`config.mk`:
```
export PLATFORM = ihp-sg13g2
export DESIGN_NAME = mem_cmd_sequencer
export DESIGN_NICKNAME = d
export VERILOG_FILES = /design/src/rtl/mem_design_pkg.sv /design/src/rtl/mem_cmd_fifo.sv /design/src/rtl/mem_cmd_sequencer.sv
export SDC_FILE = /design/constraint.sdc
export NUM_CORES = 1
export LEC_CHECK = 0
export BUFFER_PORTS_ARGS = -buffer_cell sg13g2_buf_2
export CAP_MARGIN = 40
export CORE_ASPECT_RATIO = 1.5
export CORE_MARGIN = 24
export CORE_UTILIZATION = 50
export CTS_CLUSTER_DIAMETER = 80
export DETAILED_ROUTE_END_ITERATION = 6
export PLACE_DENSITY = 0.8
export RECOVER_POWER = 100
export SLEW_MARGIN = 20
export SYNTH_ARGS = -nofsm -noshare
export SYNTH_HDL_FRONTEND = slang
export SYNTH_SLANG_ARGS = --single-unit
export TNS_END_PERCENT = 20
```
`constraint.sdc`:
```
create_clock -name clk -period 1.5 [get_ports clk]
set_input_delay 0.3 -clock clk [delete_from_list [all_inputs] [get_ports clk]]
set_output_delay 0.3 -clock clk [all_outputs]
set_load 0.02 [all_outputs]
```
`src/rtl/mem_design_pkg.sv`:
```
// Shared types and default parameters for the memory CAM subsystem.
package mem_design_pkg;

  localparam int unsigned param_WIDTH_DATA  = 8;
  localparam int unsigned param_WIDTH_ADDR  = 4;
  localparam int unsigned param_SEQ_DEPTH   = 4;
  localparam int unsigned param_SEQ_TIMEOUT = 64;

  typedef enum logic [1:0] {
    S_IDLE,
    S_REQ,
    S_WAIT,
    S_RESP
  } seq_state_t;

endpackage

```
`src/rtl/mem_cmd_fifo.sv`:
```
// Small synchronous command FIFO with power-of-2 depth and naturally wrapping pointers.
module mem_cmd_fifo #(
  parameter int unsigned WIDTH = 13,
  parameter int unsigned DEPTH = 4
) (
  input  logic             clk,
  input  logic             rst,
  input  logic             push,
  input  logic             pop,
  input  logic [WIDTH-1:0] din,
  output logic             full,
  output logic             empty,
  output logic [WIDTH-1:0] head
);

  localparam int unsigned AW = $clog2(DEPTH);
  localparam int unsigned CW = AW + 1;

  logic [WIDTH-1:0] mem [DEPTH];
  logic [AW-1:0]    wr_ptr;
  logic [AW-1:0]    rd_ptr;
  logic [CW-1:0]    count;
  logic             do_push_c;
  logic             do_pop_c;

  assign full      = (count == CW'(DEPTH));
  assign empty     = (count == '0);
  assign head      = mem[rd_ptr];
  assign do_push_c = push && !full;
  assign do_pop_c  = pop && !empty;

  always_ff @(posedge clk or negedge rst) begin
    if (!rst) begin
      wr_ptr <= '0;
      rd_ptr <= '0;
      count  <= '0;
    end else begin
      if (do_push_c) wr_ptr <= wr_ptr + AW'(1);
      if (do_pop_c)  rd_ptr <= rd_ptr + AW'(1);
      if (do_push_c && !do_pop_c)      count <= count + CW'(1);
      else if (do_pop_c && !do_push_c) count <= count - CW'(1);
    end
  end

  // Payload storage needs no reset; the pointers define validity.
  always_ff @(posedge clk) begin
    if (do_push_c) mem[wr_ptr] <= din;
  end

endmodule

```
`src/rtl/mem_cmd_sequencer.sv`:
```
// Buffers client read/write commands and issues them one at a time on the CAM
// req/busy handshake, returning exactly one ordered response per command.
module mem_cmd_sequencer
  import mem_design_pkg::*;
#(
  parameter int unsigned WIDTH_DATA = param_WIDTH_DATA,
  parameter int unsigned WIDTH_ADDR = param_WIDTH_ADDR,
  parameter int unsigned DEPTH      = param_SEQ_DEPTH,
  parameter int unsigned TIMEOUT    = param_SEQ_TIMEOUT
) (
  input  logic                  clk,
  input  logic                  rst,
  input  logic                  cmd_valid,
  output logic                  cmd_ready,
  input  logic                  cmd_wr_nrd,
  input  logic [WIDTH_ADDR-1:0] cmd_addr,
  input  logic [WIDTH_DATA-1:0] cmd_din,
  output logic                  cam_req,
  output logic                  cam_wr_nrd,
  output logic [WIDTH_ADDR-1:0] cam_addr,
  output logic [WIDTH_DATA-1:0] cam_din,
  input  logic                  cam_busy,
  input  logic                  cam_read_valid,
  input  logic [WIDTH_DATA-1:0] cam_dout,
  input  logic                  cam_write_error,
  output logic                  rsp_valid,
  output logic                  rsp_wr,
  output logic [WIDTH_DATA-1:0] rsp_data,
  output logic                  rsp_error,
  output logic                  rsp_timeout,
  output logic [7:0]            err_count
);

  localparam int unsigned PW      = 1 + WIDTH_ADDR + WIDTH_DATA;
  localparam logic [7:0]  TO_LAST = 8'(TIMEOUT - 1);

  seq_state_t    state;
  logic [7:0]    tcnt;
  logic [PW-1:0] head;
  logic          full;
  logic          empty;
  logic          push_c;
  logic          pop_c;

  assign cmd_ready = !full;
  assign push_c    = cmd_valid && !full;
  assign pop_c     = (state == S_IDLE) && !empty && !cam_busy;

  mem_cmd_fifo #(
    .WIDTH (PW),
    .DEPTH (DEPTH)
  ) u_fifo (
    .clk   (clk),
    .rst   (rst),
    .push  (push_c),
    .pop   (pop_c),
    .din   ({cmd_wr_nrd, cmd_addr, cmd_din}),
    .full  (full),
    .empty (empty),
    .head  (head)
  );

  always_ff @(posedge clk or negedge rst) begin
    if (!rst) begin
      state       <= S_IDLE;
      tcnt        <= '0;
      cam_req     <= 1'b0;
      cam_wr_nrd  <= 1'b0;
      cam_addr    <= '0;
      cam_din     <= '0;
      rsp_valid   <= 1'b0;
      rsp_wr      <= 1'b0;
      rsp_data    <= '0;
      rsp_error   <= 1'b0;
      rsp_timeout <= 1'b0;
      err_count   <= '0;
    end else begin
      case (state)
        S_IDLE: begin
          if (pop_c) begin
            {cam_wr_nrd, cam_addr, cam_din} <= head;
            cam_req <= 1'b1;
            tcnt    <= '0;
            state   <= S_REQ;
          end
        end
        // tcnt != 0 keeps req high for at least two cycles.
        S_REQ: begin
          if (tcnt == TO_LAST) begin
            cam_req     <= 1'b0;
            rsp_valid   <= 1'b1;
            rsp_wr      <= cam_wr_nrd;
            rsp_data    <= '0;
            rsp_error   <= 1'b1;
            rsp_timeout <= 1'b1;
            state       <= S_RESP;
          end else begin
            if (cam_busy && (tcnt != 8'd0)) begin
              cam_req <= 1'b0;
              state   <= S_WAIT;
            end
            tcnt <= tcnt + 8'd1;
          end
        end
        S_WAIT: begin
          if (tcnt == TO_LAST) begin
            rsp_valid   <= 1'b1;
            rsp_wr      <= cam_wr_nrd;
            rsp_data    <= '0;
            rsp_error   <= 1'b1;
            rsp_timeout <= 1'b1;
            state       <= S_RESP;
          end else if (!cam_busy) begin
            rsp_valid   <= 1'b1;
            rsp_wr      <= cam_wr_nrd;
            rsp_data    <= (!cam_wr_nrd && cam_read_valid) ? cam_dout : '0;
            rsp_error   <= cam_wr_nrd && cam_write_error;
            rsp_timeout <= 1'b0;
            state       <= S_RESP;
          end else begin
            tcnt <= tcnt + 8'd1;
          end
        end
        S_RESP: begin
          if (rsp_error && (err_count != 8'hFF)) err_count <= err_count + 8'd1;
          rsp_valid   <= 1'b0;
          rsp_wr      <= 1'b0;
          rsp_data    <= '0;
          rsp_error   <= 1'b0;
          rsp_timeout <= 1'b0;
          state       <= S_IDLE;
        end
        default: state <= S_IDLE;
      endcase
    end
  end

endmodule
```
==> qor.yml, run 1 <==
status: "finished, violations left"
power_density_nw_per_um2: 1080
syn2layout_area_growth_pct: 18.5
utilization_pct: 61.5
p_total_mw: 11.0
cp_cell_sequence: "nor2_1, a21oi_2, nand2_1, nor2_2, buf_1, mux2_1"
cts_setup_buffers: 0
path_class: "register to register"
synthCells: 369
grt.overflow.total: 0
synth_top_area_cell: "dfrbpq_1"
cts_resized: 0
routed-wl-metal3_mm: 5.45
antenna_found_initial: 0
antennaDiodeCount: 0
dpl_worst_slack_ps: 171
violations: "fanout limit"
leakagePower_nw: 467
insertion_delay_ps: 300
post-synth-top-count-cell: "dfrbpq_1"
core_area_um2: 16600
timing.hold.ws_ps: 215
wl_per_cell_um: 28.0
clkTransAtPathRegs_ps: 30
tns_ps: 0
min_period_ps: 1340
grt_max_degree: 17
die_h_um: 209
cp.arrival_ps: 1520
worstHoldEndpoint: "u_fifo.mem[1][5]"
n_tap_cell: 0
startpoint_type: "register"
synth_commonest_cells: "dfrbpq_1, mux2_1, a21oi_1, nor2_1, o21ai_1"
drv_fanout: 1
rsz0062_at_grt: "false"
tightest_slew_ps: 323
place.gp.congestion: 0.515
synth.ff_latch_count: 103
drtAntennaViolNets: 0
fin_nets: 531
ys_seq_area_share_pct: 58.5
worst_path_max_delay_cell: "dfrbpq_1"
rows: 41
netlist_area_um2: 8620
worst-r2r-cell-count: 6
ff_latch_area_um2: 5050
wl_mm: 14.3
critPathMaxFanout: 8
vias_per_cell: 6.08
cts_tree: "done"
drt_iter0_markers: 209
max_slew_margin_pct: 87.1
dpl.hpwl_mm: 11.0
crit_family: "simple AND/OR/NAND/NOR gates"
multi_input_area_um2: 3160
post_dp_cell_area_um2: 9510
fillers: 820
metal4_length_um: 336
cp-end-kind: "register"
die_width_um: 155
drc: 0
dieArea_um2: 32400
ir_drop_mv: 7.73
synth.distinct_cells: 35
r2r_setup_slack_ps: 160
finClkSkew_ps: 5.05
initial_core_util_pct: 52.0
drt_pass1_iterations: 4
cts_sinks: 103
synthFlopType: "dfrbpq_1"
root_buffer: "buf_8"
synthDominantCellAreaShare_pct: 58.5
yosysWarnings: 1
metal2_length_mm: 8.50
drv_slew: 0
htreeDepth: 4
crit_required_ps: 1680
syn_area_per_cell_um2: 23.4
hold_viol_final: 0
drive_gt1_share_pct: 10.4
io_pins: 62
cts_inserted_buffers: 17
maxCapViolCount: 0
postCtsHoldBufs: 0
vias: 3105
cpPeakStageDelay_ps: 260
netlist_top_cells_area: "dfrbpq_1, mux2_1, mux4_1"
grt_pass1_wl_mm: 22.7
cp_num_buf_inv: 1
hold_class: "primary input to register"
track_usage_pct: 6.37
timing.fmax_mhz: 745
placed_cells: 485
r2r-start: "u_fifo.count[0]"
r2r_end: "u_fifo.mem[1][6]"
fin_crit_sh_pct: 89.5
clockBufferDepth: 2
io_buffers: 61
setup_slack_ps: 158
final_cell_count_no_fill: 511
fin_area_um2: 10200
hold_start: "cmd_din[5]"
hold_depth: 2
finalSetupViolCount: 0
grt_pass1_vias: 3269
cell usage in the layout (no fill, tap or decap), types with 12 or more instances in the layout:
master | netlist | routed
dfrbpq_1 | 103 | 103
mux2_1 | 69 | 69
buf_1 | 7 | 61
tiehi | 1 | 52
buf_2 | 10 | 28
nor2_1 | 21 | 22
a21oi_1 | 21 | 21
inv_1 | 11 | 20
o21ai_1 | 17 | 17
buf_16 | 0 | 16
mux4_1 | 13 | 13
and2_1 | 12 | 13
nand2_1 | 12 | 12
a21o_1 | 12 | 12
worst max path at each step:
stage,start,slack (ps),cells after the start,endpoint
global route,state[1],30,6,tcnt[1]
detailed placement,cmd_valid,170,7,u_fifo.mem[1][3]
finish,u_fifo.count[0],160,6,u_fifo.mem[1][6]
global placement,cam_busy,220,6,cam_addr[0]
floorplan,cam_busy,280,6,cam_wr_nrd
CTS,tcnt[0],190,7,tcnt[5]
cell families after synthesis:
kind of cell	count (synthesis)	synth area share, %
buffers and inverters	38	4.55
flip-flops	103	58.5
other	1	0.0842
AND/OR/NAND/NOR	85	9.14
XOR/XNOR	6	1.01
multiplexers	82	20.3
AO/OA/AOI/OAI	54	6.40
metal layers:
metal	part of all wire, %	global-route usage, %
Metal5	0	0
Metal4	2.4	0.0713
Metal3	38	8.27
Metal2	59	18.4
report_power, final:
group / switching, mW / total, mW / internal [mW]
logic: 1.17 / 2.69 / 1.53
registers: 0.545 / 5.94 / 5.40
clock network: 0.772 / 2.39 / 1.61
flip-flops by register name, summed over array words and instances, names as in the netlist:
| signal | flops |
|---|---|
| cam_din | 8 |
| u_fifo.wr_ptr | 2 |
| rsp_data | 8 |
| u_fifo.count | 3 |
| cam_wr_nrd | 1 |
| u_fifo.mem | 52 |
| rsp_valid | 1 |
| cam_addr | 4 |
| u_fifo.rd_ptr | 2 |
| cam_req | 1 |
| rsp_error | 1 |
| err_count | 8 |
| rsp_wr | 1 |
| tcnt | 8 |
| state | 2 |
| rsp_timeout | 1 |
worst reg2reg max path, stage by stage (launching register included):
cell and delay [ps]:
dfrbpq_1 260, nor2_1 100, a21oi_2 180, nand2_1 140, nor2_2 80, buf_1 250
mux2_1 220
layout make-up:
cell class,instances,area share (%)
Tie cell,52,3.70
Inverter,11,0.586
Sequential cell,103,49.4
Clock inverter,9,0.480
Timing Repair Buffer,92,7.52
Multi-Input combinational cell,227,31.0
Clock buffer,17,7.34
Power figures use the tool's default switching activity.
==> run 2, diff against run 1 <==
Settings changed: CORE_UTILIZATION 50 to 40, GPL_TIMING_DRIVEN set to 0, PLACE_DENSITY 0.8 to 0.68.
Clock period 1.5 ns to 1.65 ns, I/O delays scaled along.
==> run 2 against run 1 <==
The flow still finishes with violations (fanout limit). Fmax decreased by 13%. Via count rose by 0.23%. Die area grew 18%. Sequential cell count did not move. Clock skew up 2.0 ps. First-iteration DRC count fell by 53%. Combinational power shrank 2%. Critical endpoint is now cam_din[4]. Largest cell class unchanged. Highest routed layer unchanged.
==> qor.yml, run 2 (synthesis results as in run 1) <==
comb_power_share_pct: 26.1  # +1.7 points
power_frac_seq_pct: 52.3  # -1.6 points
root_buffer: "buf_8"
track_usage_pct: 5.64  # -0.73 points
ir_drop_mv: 8.23  # +6.5%
rows: 46  # +12%
cts_inserted_buffers: 17  # unchanged
cts_sinks: 103  # unchanged
drv_slew: 0  # unchanged
hold_class: "primary input to register"
p_total_mw: 10.1  # -8.1%
final_cell_count_no_fill: 531  # +3.9%
grt_pass1_wl_mm: 24.3  # +7.1%
placed_cells: 502  # +3.5%
grt_pass1_vias: 3449  # +5.5%
ff_latch_area_um2: 5050  # unchanged
drive_gt1_share_pct: 11.9  # +1.5 points
die_h_um: 228  # +9.1%
largest_reg_flops: 52  # unchanged
critPathMaxFanout: 8  # unchanged
place.gp.congestion: 0.549  # +6.7%
regMostFlops: "u_fifo.mem"
clockBufferDepth: 2  # unchanged
pwr-share-clk_pct: 21.6  # about the same
insertion_delay_ps: 300  # about the same
antennaDiodeCount: 0  # unchanged
postCtsHoldBufs: 0  # unchanged
core_area_um2: 20800  # +25%
cts_tree: "done"
metal2_usage_pct: 15.2  # -3.2 points
mostFrequentLayoutCells: "dfrbpq_1, buf_1, mux2_1"
multi_input_area_um2: 3170  # +0.23%
wl_per_cell_um: 28.9  # +3.4%
tightest_slew_ps: 384  # +61.6 ps
tns_ps: 0  # unchanged
syn2layout_area_growth_pct: 20.4
vias_per_cell: 5.86  # -3.5%
timing.fmax_mhz: 648  # -13%
maxCapViolCount: 0  # unchanged
grt.busiest_layer: "Metal2"
io_buffers: 60  # -1.6%
p_switching_mw: 2.31  # -7.1%
clkTransAtPathRegs_ps: 30  # about the same
cp.arrival_ps: 1720  # +200 ps
status: "finished, violations left"
grt.overflow.total: 0  # unchanged
vias: 3112  # +0.23%
violations: "fanout limit"
finClkSkew_ps: 7.05  # +2.00 ps
p_sw_share_pct: 22.8  # +0.27 points
leakagePower_nw: 718  # +54%
final_common_cell: "dfrbpq_1"
path_class: "register to register"
drtAntennaViolNets: 0  # unchanged
dpl.hpwl_mm: 11.9  # +7.8%
dieArea_um2: 38200  # +18%
cp-end-kind: "register"
drt_iter0_markers: 99  # -53%
max_slew_margin_pct: 84.7  # -2.5 points
utilization_pct: 49.9  # -12 points
drc: 0  # unchanged
fin_nets: 551  # +3.8%
power_density_nw_per_um2: 976  # -9.6%
fin_crit_sh_pct: 93.5  # +4.0 points
grt_max_degree: 17  # unchanged
antenna_found_initial: 0  # unchanged
startpoint_type: "register"
timing.hold.ws_ps: 251  # +36.5 ps
initial_core_util_pct: 41.5  # -10 points
crit_required_ps: 1830  # +150 ps
rsz0062_at_grt: "false"
wl_mm: 15.4  # +7.4%
htreeDepth: 4  # unchanged
p_int_mw: 7.81  # -8.5%
drt_pass1_iterations: 4  # unchanged
n_tap_cell: 0  # unchanged
use_metal3_pct: 8.16  # -0.11 points
grt_util_metal4_pct: 0  # -0.071 points
io_pins: 62  # unchanged
finalSetupViolCount: 0  # unchanged
die_width_um: 168  # +8.2%
fillers: 1149  # +40%
hold_viol_final: 0  # unchanged
min_period_ps: 1540  # +201 ps
drv_fanout: 1  # unchanged
==> run 2: final cells by class <==
cell class / count / share of cell area, %
Buffer: 27 / 2.53
Clock buffer: 17 / 7.22
Clock inverter: 9 / 0.472
Inverter: 11 / 0.577
Multi-Input combinational cell: 227 / 30.5
Sequential cell: 103 / 48.6
Tie cell: 52 / 3.64
Timing Repair Buffer: 85 / 6.42
==> run 2: final timing paths <==
check | start | slack, ps | cells past startpoint | to
worst max-delay path | u_fifo.rd_ptr[0] | 110 | 5 | cam_din[4]
worst min-delay path | cmd_addr[1] | 250 | 2 | u_fifo.mem[2][9]
worst max register to register | u_fifo.rd_ptr[0] | 110 | 5 | cam_din[4]
worst min register to register | rsp_valid | 290 | 2 | rsp_valid
max in group asynchronous | rst | 500 | 5 | u_fifo.count[0]
min in group asynchronous | rst | 560 | 3 | rsp_error
==> run 2: critical path, stage by stage, from the launching register on <==
cell	delay, ps
dfrbpq_1	170
buf_1	260
buf_1	200
buf_1	350
mux4_1	330
mux2_1	120
==> run 2: power by group through the flow <==
| stage | Clock, mW | Combinational (mW) | Sequential (mW) |
|---|---|---|---|
| CTS | 2.23 | 2.78 | 5.31 |
| floorplan | 0 | 1.86 | 5.37 |
| global placement | 0 | 2.61 | 5.30 |
| detailed placement | 0 | 2.75 | 5.34 |
| global route | 2.32 | 2.91 | 5.38 |
| finish | 2.19 | 2.64 | 5.29 |
==> run 2: routing by layer <==
layer	routed length [um]	share of wire, %
Metal5	0	0
Metal4	132	0.86
Metal3	6210	40
Metal2	9010	59
==> run 2: repair_timing <==
action,4_1_cts,5_1_grt
setup endpoints to repair,8,9
pin swaps,0,1
setup buffers,0,3
gates resized for setup,2,1
==> run 2: metrics by stage <==
| step | area (um^2) | worst slack, ps |
|---|---|---|
| finish | 10400 | 107 |
| global route | 10400 | 21.1 |
| CTS | 10500 | 77.2 |
| detailed placement | 9690 | -300 |
| global placement | 9530 | 219 |
| floorplan | 8990 | 397 |
==> run 3, diff against run 2 <==
Settings changed: RECOVER_POWER 100 to 50.
==> run 3 against run 2 <==
The flow still finishes with violations (fanout limit). Count of clock-buffer cells in the layout unchanged. Sequential power about the same. Global-route usage unchanged. Highest routed layer unchanged.
==> qor.yml, run 3 (synthesis results as in run 1) <==
power_density_nw_per_um2: 972  # -0.36%
antenna_found_initial: 0  # unchanged
final_common_cell: "dfrbpq_1"
path_class: "register to register"
clkTransAtPathRegs_ps: 30  # about the same
critPathMaxFanout: 8  # unchanged
die_h_um: 228  # unchanged
initial_core_util_pct: 41.5  # unchanged
r2r_end: "u_fifo.mem[0][12]"
cp_cell_sequence: "buf_4, nor2_1, a21oi_2, nand2b_1, nor2_2, buf_2, buf_1, mux2_1"
hold_depth: 2  # unchanged
worst-r2r-cell-count: 8  # +3
ir_drop_mv: 8.20  # -0.34%
drtAntennaViolNets: 0  # unchanged
vias_per_cell: 5.86  # about the same
crit_family: "buffers and inverters"
die_width_um: 168  # unchanged
metal2_length_mm: 8.98  # -0.34%
leakagePower_nw: 717  # -0.15%
crit_required_ps: 1820  # about the same
fin_nets: 551  # unchanged
htreeDepth: 4  # unchanged
r2r_setup_slack_ps: 130  # +20 ps
use_metal3_pct: 8.16  # unchanged
drv_slew: 0  # unchanged
drc: 0  # unchanged
min_period_ps: 1520  # -22.1 ps
track_usage_pct: 5.64  # unchanged
cts_inserted_buffers: 17  # unchanged
rows: 46  # unchanged
status: "finished, violations left"
cts_tree: "done"
postCtsHoldBufs: 0  # unchanged
worstHoldEndpoint: "u_fifo.mem[2][9]"
metal4_length_um: 162  # +23%
dpl.hpwl_mm: 11.9  # unchanged
core_area_um2: 20800  # unchanged
metal2_usage_pct: 15.2  # unchanged
wl_mm: 15.4  # about the same
hold_class: "primary input to register"
drv_fanout: 1  # unchanged
fillers: 1142  # -0.61%
insertion_delay_ps: 300  # about the same
wl_per_cell_um: 28.9  # about the same
fin_crit_sh_pct: 92.2  # -1.3 points
tns_ps: 0  # unchanged
grt.busiest_layer: "Metal2"
violations: "fanout limit"
drive_gt1_share_pct: 13.2  # +1.3 points
drt_iter0_markers: 105  # +6.1%
cts_sinks: 103  # unchanged
antennaDiodeCount: 0  # unchanged
grt_util_metal4_pct: 0  # unchanged
dieArea_um2: 38200  # unchanged
cp-end-kind: "register"
drt_pass1_iterations: 4  # unchanged
hold_start: "cmd_addr[1]"
vias: 3110  # -0.064%
grt_pass1_wl_mm: 24.3  # unchanged
finClkSkew_ps: 6.92  # -0.131 ps
largest_reg_flops: 52  # unchanged
utilization_pct: 50.2  # +0.27 points
cpPeakStageDelay_ps: 290  # -60 ps
routed-wl-metal3_mm: 6.22  # +0.13%
grt_pass1_vias: 3449  # unchanged
grt_max_degree: 17  # unchanged
mostFrequentLayoutCells: "dfrbpq_1, mux2_1, buf_1"
startpoint_type: "register"
io_pins: 62  # unchanged
place.gp.congestion: 0.549  # unchanged
hold_viol_final: 0  # unchanged
cp.arrival_ps: 1690  # -30 ps
clockBufferDepth: 2  # unchanged
maxCapViolCount: 0  # unchanged
n_tap_cell: 0  # unchanged
root_buffer: "buf_8"
io_buffers: 60  # unchanged
worst_path_max_delay_cell: "buf_1"
r2r-start: "u_fifo.count[0]"
syn2layout_area_growth_pct: 21.1
grt.overflow.total: 0  # unchanged
regMostFlops: "u_fifo.mem"
fin_area_um2: 10400  # +0.54%
cp_num_buf_inv: 3  # unchanged
post_dp_cell_area_um2: 9690  # unchanged
finalSetupViolCount: 0  # unchanged
max_slew_margin_pct: 84.5  # -0.14 points
timing.fmax_mhz: 658  # +1.5%
tightest_slew_ps: 388  # +3.50 ps
rsz0062_at_grt: "false"
## run 3: stage by stage
step | setup slack [ps] | instances | hold slack [ps] | power (mW)
after global routing | 23.7 | 531 | 228 | 10.6
after global placement | 219 | 480 | 281 | 7.91
after CTS | 77.2 | 528 | 229 | 10.3
after detailed placement | -300 | 502 | 290 | 8.09
after floorplan | 397 | 420 | 282 | 7.24
final | 129 | 531 | 252 | 10.1
## run 3: report_power, final
| group | total (mW) | switching [mW] | internal [mW] |
|---|---|---|---|
| Combinational | 2.66 | 1.20 | 1.46 |
| Sequential | 5.29 | 0.387 | 4.90 |
| Clock | 2.19 | 0.724 | 1.47 |
## run 3: final cells by class
cell class	instances	area [um^2]	share of cell area, %
Multi-Input combinational cell	227	3170	30.4
Sequential cell	103	5050	48.4
Buffer	27	312	2.99
Clock buffer	17	749	7.18
Inverter	11	59.9	0.574
Tie cell	52	377	3.62
Clock inverter	9	49.0	0.469
Timing Repair Buffer	85	668	6.40
## run 3: worst max path at each step
stage,from,end,slack [ps],cells after the start
finish,u_fifo.count[0],u_fifo.mem[0][12],130,8
CTS,state[0],cam_din[2],80,8
floorplan,cam_busy,cam_wr_nrd,400,6
global placement,cam_busy,cam_din[4],220,6
detailed placement,cam_busy,cam_din[2],-300,8
global route,state[0],cam_din[2],20,8
## run 3: layer usage
metal / up-vias / part of all wire [%]
Metal2: 1419 / 58
Metal1: 1668 / -
Metal3: 23 / 40
Metal4: 0 / 1.1
Metal5: - / 0
## run 3: repair_timing
| item | in CTS | in global routing |
|---|---|---|
| setup buffers | 0 | 3 |
| pin swaps | 0 | 1 |
| gates resized for setup | 2 | 1 |
| endpoints found under the setup margin | 8 | 9 |
